===== src/rtl/ex_mem_skid_reg.sv =====
// EX/MEM pipeline register with a two-entry skid buffer, flush-driven bubble insertion
// and a saturating stall counter. Handshake outputs decode only from registered state.
module ex_mem_skid_reg #(
    parameter int                CTRL_W    = 4,
    parameter int                DATA_W    = 32,
    parameter int                RD_W      = 5,
    parameter logic [CTRL_W-1:0] SAFE_MASK = CTRL_W'(4'b1001),
    parameter int                CNT_W     = 16
) (
    input  logic              clk_i,
    input  logic              rst_i,
    input  logic              flush_i,
    input  logic              in_valid_i,
    output logic              in_ready_o,
    input  logic [CTRL_W-1:0] ctrl_i,
    input  logic [DATA_W-1:0] alu_i,
    input  logic [DATA_W-1:0] wdata_i,
    input  logic [RD_W-1:0]   rd_i,
    output logic              out_valid_o,
    input  logic              out_ready_i,
    output logic [CTRL_W-1:0] ctrl_o,
    output logic [DATA_W-1:0] alu_o,
    output logic [DATA_W-1:0] wdata_o,
    output logic [RD_W-1:0]   rd_o,
    output logic [CNT_W-1:0]  stall_cnt_o
);

    localparam int PW = CTRL_W + 2 * DATA_W + RD_W;

    typedef enum logic [1:0] {
        EMPTY,
        ONE,
        TWO
    } state_t;

    state_t          state, state_next;
    logic [PW-1:0]   in_pl, main_pl, skid_pl;
    logic            in_fire, out_fire;
    logic            load_main_in, load_skid, load_main_skid;
    logic [CTRL_W-1:0] main_ctrl;
    logic [CNT_W-1:0]  stall_cnt;

    assign in_ready_o  = (state != TWO);
    assign out_valid_o = (state != EMPTY);
    assign in_fire     = in_valid_i & in_ready_o;
    assign out_fire    = out_valid_o & out_ready_i;
    assign in_pl       = {ctrl_i, alu_i, wdata_i, rd_i};

    always_comb begin
        state_next     = state;
        load_main_in   = 1'b0;
        load_skid      = 1'b0;
        load_main_skid = 1'b0;
        case (state)
            EMPTY: begin
                if (in_fire) begin
                    load_main_in = 1'b1;
                    state_next   = ONE;
                end
            end
            ONE: begin
                if (in_fire && out_fire) begin
                    load_main_in = 1'b1;
                end else if (in_fire) begin
                    load_skid  = 1'b1;
                    state_next = TWO;
                end else if (out_fire) begin
                    state_next = EMPTY;
                end
            end
            TWO: begin
                if (out_fire) begin
                    load_main_skid = 1'b1;
                    state_next     = ONE;
                end
            end
            default: state_next = EMPTY;
        endcase
    end

    // The stall counter keeps counting through a flush; only reset clears it.
    always_ff @(posedge clk_i) begin
        if (rst_i) begin
            state     <= EMPTY;
            main_pl   <= '0;
            skid_pl   <= '0;
            stall_cnt <= '0;
        end else begin
            if (out_valid_o && !out_ready_i && (stall_cnt != {CNT_W{1'b1}}))
                stall_cnt <= stall_cnt + CNT_W'(1);
            if (flush_i) begin
                state <= EMPTY;
            end else begin
                state <= state_next;
                if (load_main_in)
                    main_pl <= in_pl;
                else if (load_main_skid)
                    main_pl <= skid_pl;
                if (load_skid)
                    skid_pl <= in_pl;
            end
        end
    end

    assign main_ctrl   = main_pl[PW-1 -: CTRL_W];
    assign ctrl_o      = main_ctrl & ~(SAFE_MASK & {CTRL_W{~out_valid_o}});
    assign alu_o       = main_pl[2*DATA_W+RD_W-1 -: DATA_W];
    assign wdata_o     = main_pl[DATA_W+RD_W-1 -: DATA_W];
    assign rd_o        = main_pl[RD_W-1:0];
    assign stall_cnt_o = stall_cnt;

endmodule


===== config.mk =====
export PLATFORM = asap7
export DESIGN_NAME = ex_mem_skid_reg
export DESIGN_NICKNAME = d
export VERILOG_FILES = /design/src/rtl/ex_mem_skid_reg.sv
export SDC_FILE = /design/constraint.sdc
export NUM_CORES = 1
export LEC_CHECK = 0
export BUFFER_PORTS_ARGS = -buffer_cell BUFx2_ASAP7_75t_R
export CAP_MARGIN = 30
export CORE_AREA = 1 1 17.5 17.7
export CORNER = TC
export CTS_BUF_LIST = BUFx2_ASAP7_75t_R BUFx4_ASAP7_75t_R BUFx8_ASAP7_75t_R
export CTS_CLUSTER_DIAMETER = 15
export DETAILED_ROUTE_END_ITERATION = 8
export DIE_AREA = 0 0 18.5 18.7
export GPL_TIMING_DRIVEN = 0
export PLACE_DENSITY = 0.67
export SYNTH_ARGS = -nofsm -noshare
export SYNTH_HDL_FRONTEND = slang
export SYNTH_SLANG_ARGS = --single-unit

===== constraint.sdc =====
# times in ps, capacitances in fF
create_clock -name clk_i -period 541 [get_ports clk_i]
set_clock_uncertainty 10 [all_clocks]
set_input_delay 54.1 -clock clk_i [delete_from_list [all_inputs] [get_ports clk_i]]
set_output_delay 54.1 -clock clk_i [all_outputs]
set_load 2 [all_outputs]

==> flow_summary.toml, run 1 <==
[worst_setup_path]
critPathKind = "reg -> reg"
cp.required_ps = 601
crit_chain = "BUFx4f > OA211x2 > AO31x2 > BUFx3 > BUFx2 > AND4x1 > AOI211x1"
critPathTopFamily = "buffers and inverters"
path_buf_inv = 3
start_kind = "flop"
critPathMaxStageDelay_ps = 53
cp-end-kind = "flop"
cp_max_fo = 10
worst_ep_arrival_time_ps = 351
cp_slowest_cell = "DFFHQNx1"

[clock_tree]
cts_made_buffers = 17
clock_latency_ps = 80
clock_sinks = 164
h-tree-depth = 4
cts-root-buf = "BUFx4"
cts_buffer_depth = 2
clk_pin_slew_ps = 21
postCtsSetupRepairBufs = 0
cts_tree = "done"

[timing]
fin_hold_ws_ps = 13.3
finalCriticalPeriod_ps = 290
worst_pin_slew_ps = 67.9
slew-limit-headroom_pct = 78.8
finalCritPeriodShare_pct = 53.7
postLayoutSetupSlackWorst_ps = 251
grt_setup_unrepaired = "false"
finalSetupViolCount = 0
hold_viol_final = 0
max_clock_freq_mhz = 3440
slew_viol_final = 0
setup_tns_ps = 0

[floorplanning]
start_util_pct = 44.4
num_rows = 61
fp.coreArea_um2 = 271
dieWidth_um = 18.5
die_h_um = 18.7
boundaryPins = 169
die_area_um2 = 346

[route]
route.m4.wl_um = 189
wl_um = 2670
num_vias = 8936
antenna_left = 0
m2_length_um = 1130
dr.first_iter.drc_count = 176
vias_per_cell = 6.74
wl_m3_um = 1270
dr.pass1.iters = 3
drc = 0
wl_per_cell_um = 2.02

[outcome]
status = "finished clean"

[finish]
final_util_pct = 53.8
final_cells = 1325
drive_gt1_share_pct = 48.3
area_growth_pct = 21.2
fin_nets = 1268
fin_area_um2 = 146
antenna_cells = 0

[place]
routabilityCongestion = 0.531
dp_hpwl_um = 1890
place_inst = 1219
post-place-ws_ps = 254
port_buffers = 167
dpl-instance-area_um2 = 136

[synthesis]
yosys_register_bits = 164
syn-num-nets = 1008
yosysTopAreaCell = "DFFHQNx1"
synth_commonest_cells = "164 x DFFHQNx1, 149 x NAND2x1, 120 x BUFx2"
synth_cell_type_count = 28
synth_area_per_cell_um2 = 0.129
syn-cell-area_um2 = 120
synth_top_flop_cell = "DFFHQNx1"
syn_inst = 930
ys_warn_count = 1
ys_seq_area_share_pct = 39.7
yosysTopAreaCellShare_pct = 39.7
yosysMostFrequentCell = "DFFHQNx1"
synth-async-reset-ratio_pct = 0
synthTopCellsByArea = "DFFHQNx1 40%, NAND2x1 11%, AOI211x1 11%"

[grt]
grt_max_degree = 17
track_usage_pct = 9.40
gr-total-overflow = 0
grt_pass1_wl_um = 4220
grt_pass1_vias = 8490

[power]
p_leak_nw = 131
total_power_mw = 0.779
vdd_drop_max_mv = 2.15
power_density_nw_per_um2 = 5340

[min_path]
hp-class = "in -> reg"

[flow_run]
cap_violations = 0
[state kept, by name, indices dropped and copies added, names as in the netlist]
| signal | count |
|---|---|
| main_pl | 73 |
| skid_pl | 73 |
| stall_cnt_o | 16 |
| state | 2 |
[worst reg2reg max path, stage delays in order (launching register included)]
cell      delay (ps)
DFFHQNx1          53
BUFx4f            27
OA211x2           35
AO31x2            31
BUFx3             32
BUFx2             41
AND4x1            40
AOI211x1          14
[final timing paths]
| path | startpoint | end | slack, ps | depth (start not counted) |
|---|---|---|---|---|
| max | state[1]$_SDFFE_PP0P_ | main_pl[32]$_SDFFE_PP0P_ | 251 | 7 |
| min | alu_i[13] | skid_pl[50]$_SDFFE_PP0P_ | 13 | 3 |
| max reg2reg | state[1]$_SDFFE_PP0P_ | main_pl[32]$_SDFFE_PP0P_ | 251 | 7 |
| min reg2reg | main_pl[13]$_SDFFE_PP0P_ | main_pl[13]$_SDFFE_PP0P_ | 48 | 1 |
[timing repair]
item	in CTS	in global routing
gates resized for setup	0	0
hold buffers	74	0
endpoints found under the hold margin	74	0
[logic make-up (layout without fill, tap and decap cells)]
logic type	Yosys count	count (layout)	share of synthesized area, %
AOI/OAI and AO/OA	176	176	20.5
buffers and inverters	244	517	13.1
DFF	164	164	39.7
and+or+nand+nor	346	346	26.7
[routing by layer]
layer  track usage, %  share of wire [%]  vias to the layer above
M1                  -                  -                     3619
M2               22.5                 42                     4791
M3               18.4                 47                      426
M4               2.42                7.1                      100
M5               2.57                3.3                        0
M6                  0                  0                        0
M7                  0                  0                        -
[final cells by class]
| type | count | area, µm² |
|---|---|---|
| plain buffers | 152 | 11.8 |
| clock buffers | 21 | 3.30 |
| clock inverters | 11 | 1.15 |
| fillers | 1457 | 125 |
| inverters | 92 | 4.02 |
| multi-input cells | 522 | 56.8 |
| flip-flops and latches | 164 | 47.8 |
| well taps | 122 | 3.56 |
| repair buffers | 241 | 17.6 |
[power by group]
group,switching [mW],internal (mW)
clock network,0.140,0.124
logic,0.0674,0.0615
registers,0.00935,0.377
[cell usage in the layout, fill, tap and decap left out, drive strengths merged, types with 3 or more instances in the layout]
cell,instances
INV,102
AOI21,6
OR5,3
OR4,9
NAND2,150
AND4,74
NOR2,9
OAI21,4
AOI211,73
AND3,6
NOR3,5
OA211,77
AO21,11
OR2,75
DFFHQN,164
OR3,9
AND5,5
BUF,414
No activity file was read; power rests on OpenSTA's default activity.
==> inputs of run 2 (changes only) <==
- ABC_AREA: unset -> 1
- CORE_AREA: 1 1 17.5 17.7 -> 1 1 18.1 18.3
- DIE_AREA: 0 0 18.5 18.7 -> 0 0 19.1 19.3
- PLACE_DENSITY: 0.67 -> 0.69
- clock period: 541 -> 243 ps (I/O delays scaled with it)
==> flow_summary.toml, run 2 <==
[power]
vdd_drop_max_mv = 3.96
p_leak_nw = 162
power_density_nw_per_um2 = 10700

[flow_run]
cap_violations = 0

[place]
dp_hpwl_um = 1890
dpl-instance-area_um2 = 147
routabilityCongestion = 0.532
port_buffers = 168

[worst_setup_path]
worst_ep_arrival_time_ps = 331
cp.required_ps = 298
cp_max_fo = 5
worstRegToRegCells = 10
cp-end-kind = "flop"
critPathKind = "reg -> reg"
start_kind = "flop"

[min_path]
hold_depth = 6
hp-class = "in -> reg"

[grt]
m3_usage_pct = 18.8
track_usage_pct = 9.21
grt_pass1_wl_um = 4420
gr-total-overflow = 0
m4_usage_pct = 2.55
m2_usage_pct = 21.2
top_usage_layer = "M2"
grt_max_degree = 17
grt_pass1_vias = 9455

[finish]
final_common_cell = "BUFx2"
fin_nets = 1554
drive_gt1_share_pct = 42.8
area_growth_pct = 32.3
fin_area_um2 = 170
final_util_pct = 58.7
layout_common_cells = "392 x BUFx2, 233 x INVx1, 177 x NOR2x1"
antenna_cells = 0
nFillCells = 1568

[timing]
finalCritPeriodShare_pct = 113
setup_tns_ps = -3094
hold_viol_final = 0
max_clock_freq_mhz = 3630
finalCriticalPeriod_ps = 276
slew_viol_final = 0
fin_hold_ws_ps = 1.89
grt_setup_unrepaired = "true"
worst_pin_slew_ps = 82.0
finalSetupViolCount = 157
slew-limit-headroom_pct = 74.4
postLayoutSetupSlackWorst_ps = -32.6

[synthesis]
yosysTopAreaCell = "DFFHQNx1"
yosys_register_bits = 164
syn-num-nets = 1181
synth_cell_type_count = 24
ys_warn_count = 1
syn-cell-area_um2 = 129
ys_seq_area_share_pct = 37.2
synth_top_flop_cell = "DFFHQNx1"
yosysTopAreaCellShare_pct = 37.2
synth_area_per_cell_um2 = 0.117
synth-async-reset-ratio_pct = 0
synthTopCellsByArea = "DFFHQNx1 37%, NOR2x1 12%, AOI211x1 9.9%"
syn_inst = 1103
yosysMostFrequentCell = "INVx1"
synth_commonest_cells = "238 x INVx1, 179 x NOR2x1, 164 x DFFHQNx1"

[route]
wl_um = 2800
num_vias = 9753
vias_per_cell = 6.04
drc = 0
antenna_left = 0
dr.first_iter.drc_count = 156
dr.pass1.iters = 4
wl_per_cell_um = 1.73

[clock_tree]
h-tree-depth = 4
cts_tree = "done"
clock_latency_ps = 80
cts-root-buf = "BUFx4"
cts_made_buffers = 17
cts_buffer_depth = 2
clock_sinks = 164
clk_pin_slew_ps = 20

[floorplanning]
num_rows = 63
die_h_um = 19.3
fp.coreArea_um2 = 290
die_area_um2 = 369
boundaryPins = 169
start_util_pct = 44.3
dieWidth_um = 19.1

[outcome]
status = "finished with violations"
violations = "setup timing"
## run 2: cell types whose count changed in the layout (fill, tap and decap cells not counted), sizes merged, moves of 66 or more
cell,before,now
BUF,414,509
OR2,75,0
AO21,11,77
AND4,74,0
INV,102,256
NOR2,9,181
## run 2: layout make-up
class                           instances  area, µm²  share of cell area, %
Tap cell                              126       3.67                   2.16
Timing Repair Buffer                  355       28.6                   16.8
Clock inverter                         13       1.85                   1.09
Inverter                              246       11.0                   6.48
Multi-Input combinational cell        556       59.4                   34.9
Clock buffer                           18       3.08                   1.81
Buffer                                136       14.8                   8.67
Sequential cell                       164       47.8                   28.1
## run 2: layer usage
| layer | vias to the layer above | part of all wire, % | routed length, µm |
|---|---|---|---|
| M1 | 4091 | - | - |
| M2 | 5123 | 41 | 1160 |
| M3 | 436 | 48 | 1350 |
| M4 | 103 | 7.4 | 208 |
| M5 | 0 | 3.0 | 83 |
| M6 | 0 | 0 | 0 |
| M7 | - | 0 | 0 |
## run 2: path summary, 6_finish.rpt
kind / startpoint / end / slack (ps)
max: state[1]$_SDFFE_PP0P_ / main_pl[41]$_SDFFE_PP0P_ / -33
min: alu_i[31] / main_pl[68]$_SDFFE_PP0P_ / 2
max reg2reg: state[1]$_SDFFE_PP0P_ / main_pl[41]$_SDFFE_PP0P_ / -33
min reg2reg: stall_cnt_o[15]$_SDFFE_PP0P_ / stall_cnt_o[15]$_SDFFE_PP0P_ / 50
## run 2: timing repair
item,in CTS,in global routing
setup buffers,26,4
endpoints found under the setup margin,165,170
resized for setup,54,43
gates cloned,5,9
endpoints found under the hold margin,148,2
hold buffers,142,2
pin swaps,12,16
## run 2: metrics by stage
stage	setup slack [ps]	instances	power, mW
CTS	-28.8	1600	1.82
detailed placement	-49.6	1397	1.19
floorplan	-20.2	1103	1.11
finish	-32.6	1614	1.82
global route	-41.8	1614	1.87
global placement	-50.0	1397	1.18
## run 2: logic make-up (layout without fill, tap and decap cells)
logic type             Yosys count  after routing  synth area share (%)
flip-flops                     164            164                  37.2
buffers and inverters          383            768                  17.2
XOR/XNOR                         1              1                 0.125
AND/OR/NAND/NOR                303            303                  21.1
AO/OA/AOI/OAI                  252            252                  24.4
## run 2: power breakdown
| part | leakage [nW] | internal, mW | total (mW) | switching [mW] |
|---|---|---|---|---|
| Combinational | 120 | 0.190 | 0.373 | 0.183 |
| Sequential | 36.4 | 0.837 | 0.852 | 0.0153 |
| Clock | 5.64 | 0.271 | 0.598 | 0.327 |
## run 2: worst max-delay path, cell delays in order (launching register included)
cell	delay, ps
DFFHQNx2	73
INVx2	19
NAND2x2	10
AO21x1	23
NOR2x1	13
INVx2	13
BUFx6f	22
BUFx12f	21
BUFx6f	20
AO21x1	22
NOR2x1	11
==> inputs of run 3 (changes only) <==
- clock period: 243 -> 230 ps (I/O delays scaled with it)
==> flow_summary.toml, run 3 (same netlist as run 2, synthesis figures left out) <==
[timing]
max_clock_freq_mhz = 3680
fin_hold_ws_ps = 3.02
finalSetupViolCount = 168
grt_setup_unrepaired = "true"
finalCritPeriodShare_pct = 118
postLayoutSetupSlackWorst_ps = -41.9
slew_viol_final = 0
worst_pin_slew_ps = 81.6
hold_viol_final = 0
finalCriticalPeriod_ps = 272
slew-limit-headroom_pct = 74.5

[floorplanning]
num_rows = 63
start_util_pct = 44.3
die_h_um = 19.3
boundaryPins = 169
die_area_um2 = 369
dieWidth_um = 19.1
fp.coreArea_um2 = 290

[worst_setup_path]
start_kind = "flop"
cp-end-kind = "flop"
worstRegToRegCells = 7
worst_ep_arrival_time_ps = 328
cp.required_ps = 286
regToRegSetupSlack_ps = -42
critPathKind = "reg -> reg"
r2r-end = "skid_pl[30]$_SDFFE_PP0P_"
r2r_start = "state[1]$_SDFFE_PP0P_"
cp_max_fo = 8

[place]
port_buffers = 168
dpl-instance-area_um2 = 151
dp_hpwl_um = 1890
routabilityCongestion = 0.526

[finish]
area_growth_pct = 39.8
fin_area_um2 = 180
antenna_cells = 0
nFillCells = 1488
fin_nets = 1577
layout_common_cells = "331 x BUFx2, 226 x INVx1, 176 x NOR2x1"
drive_gt1_share_pct = 48.3
final_common_cell = "BUFx2"

[power]
p_leak_nw = 185
power_density_nw_per_um2 = 10900
vdd_drop_max_mv = 4.16
total_power_mw = 1.96

[route]
antenna_left = 0
dr.pass1.iters = 3
dr.first_iter.drc_count = 112
drc = 0
vias_per_cell = 6.09
wl_per_cell_um = 1.75
num_vias = 9966
wl_um = 2870

[min_path]
min_to = "main_pl[69]$_SDFFE_PP0P_"
hold_depth = 6
hp-start = "ctrl_i[0]"
hp-class = "in -> reg"

[clock_tree]
cts-root-buf = "BUFx4"
cts_tree = "done"
clock_latency_ps = 82
cts_made_buffers = 17
cts_buffer_depth = 2
h-tree-depth = 4
clock_sinks = 164
clk_pin_slew_ps = 19

[outcome]
status = "finished with violations"
violations = "setup timing"

[grt]
gr-total-overflow = 0
grt_max_degree = 17
grt_pass1_vias = 9638
grt_pass1_wl_um = 4570
track_usage_pct = 9.56

[flow_run]
cap_violations = 0
run 3: timing repair:
item,in CTS,in global routing
gates resized for setup,98,93
hold buffers,140,2
pin swaps,56,36
endpoints found under the setup margin,172,230
endpoints found under the hold margin,148,2
cloned,10,2
setup buffers,41,27
run 3: metal layers:
layer  GRT usage (%)  routed length (µm)
M6                 0                   0
M5              2.54                  88
M4              2.56                 205
M3              19.2                1390
M2              22.2                1180
M7                 0                   0
run 3: layout make-up:
type                       instances  area [µm²]  area share (%)
multi-input combinational        556        63.3            35.2
sequential                       164        47.8            26.6
inverter                         246        11.2            6.23
timing repair buffer             390        33.9            18.8
buffer                           124        14.5            8.07
clock inverter                    13        2.41            1.34
clock buffer                      18        3.08            1.71
tap                              126        3.67            2.04
run 3: worst max-delay path, cell delays in order, from the launching register on:
cell and delay [ps]:
DFFHQNx2 72, BUFx6f 26, AND2x4 22, AND3x4 31
BUFx12f 26, BUFx12f 26, NAND2x2 10, OA211x2 27
run 3: where the power goes:
group          internal (mW)  total, mW  leakage (nW)  switching (mW)
Combinational          0.204      0.404           143           0.200
Sequential             0.883      0.900          36.4          0.0167
Clock                  0.294      0.656          5.95           0.362
run 3: how the worst max path moves through the flow:
stage / start / endpoint / slack (ps)
floorplan: state[1]$_SDFFE_PP0P_ / main_pl[38]$_SDFFE_PP0P_ / -33
global placement: state[1]$_SDFFE_PP0P_ / main_pl[24]$_SDFFE_PP0P_ / -65
detailed placement: state[1]$_SDFFE_PP0P_ / main_pl[24]$_SDFFE_PP0P_ / -61
CTS: state[1]$_SDFFE_PP0P_ / ctrl_o[3] / -36
global route: state[1]$_SDFFE_PP0P_ / main_pl[30]$_SDFFE_PP0P_ / -47
finish: state[1]$_SDFFE_PP0P_ / skid_pl[30]$_SDFFE_PP0P_ / -42
run 3: through the flow:
stage | setup WS [ps] | std cells | utilization, % | TNS [ps]
after floorplan | -33.2 | 1103 | - | -3879
after global placement | -64.7 | 1397 | 52.0 | -7292
after detailed placement | -61.3 | 1397 | 52.0 | -7041
after CTS | -35.9 | 1619 | 60.4 | -5035
after global routing | -47.2 | 1637 | 62.0 | -6750
final | -41.9 | 1637 | 62.0 | -5618
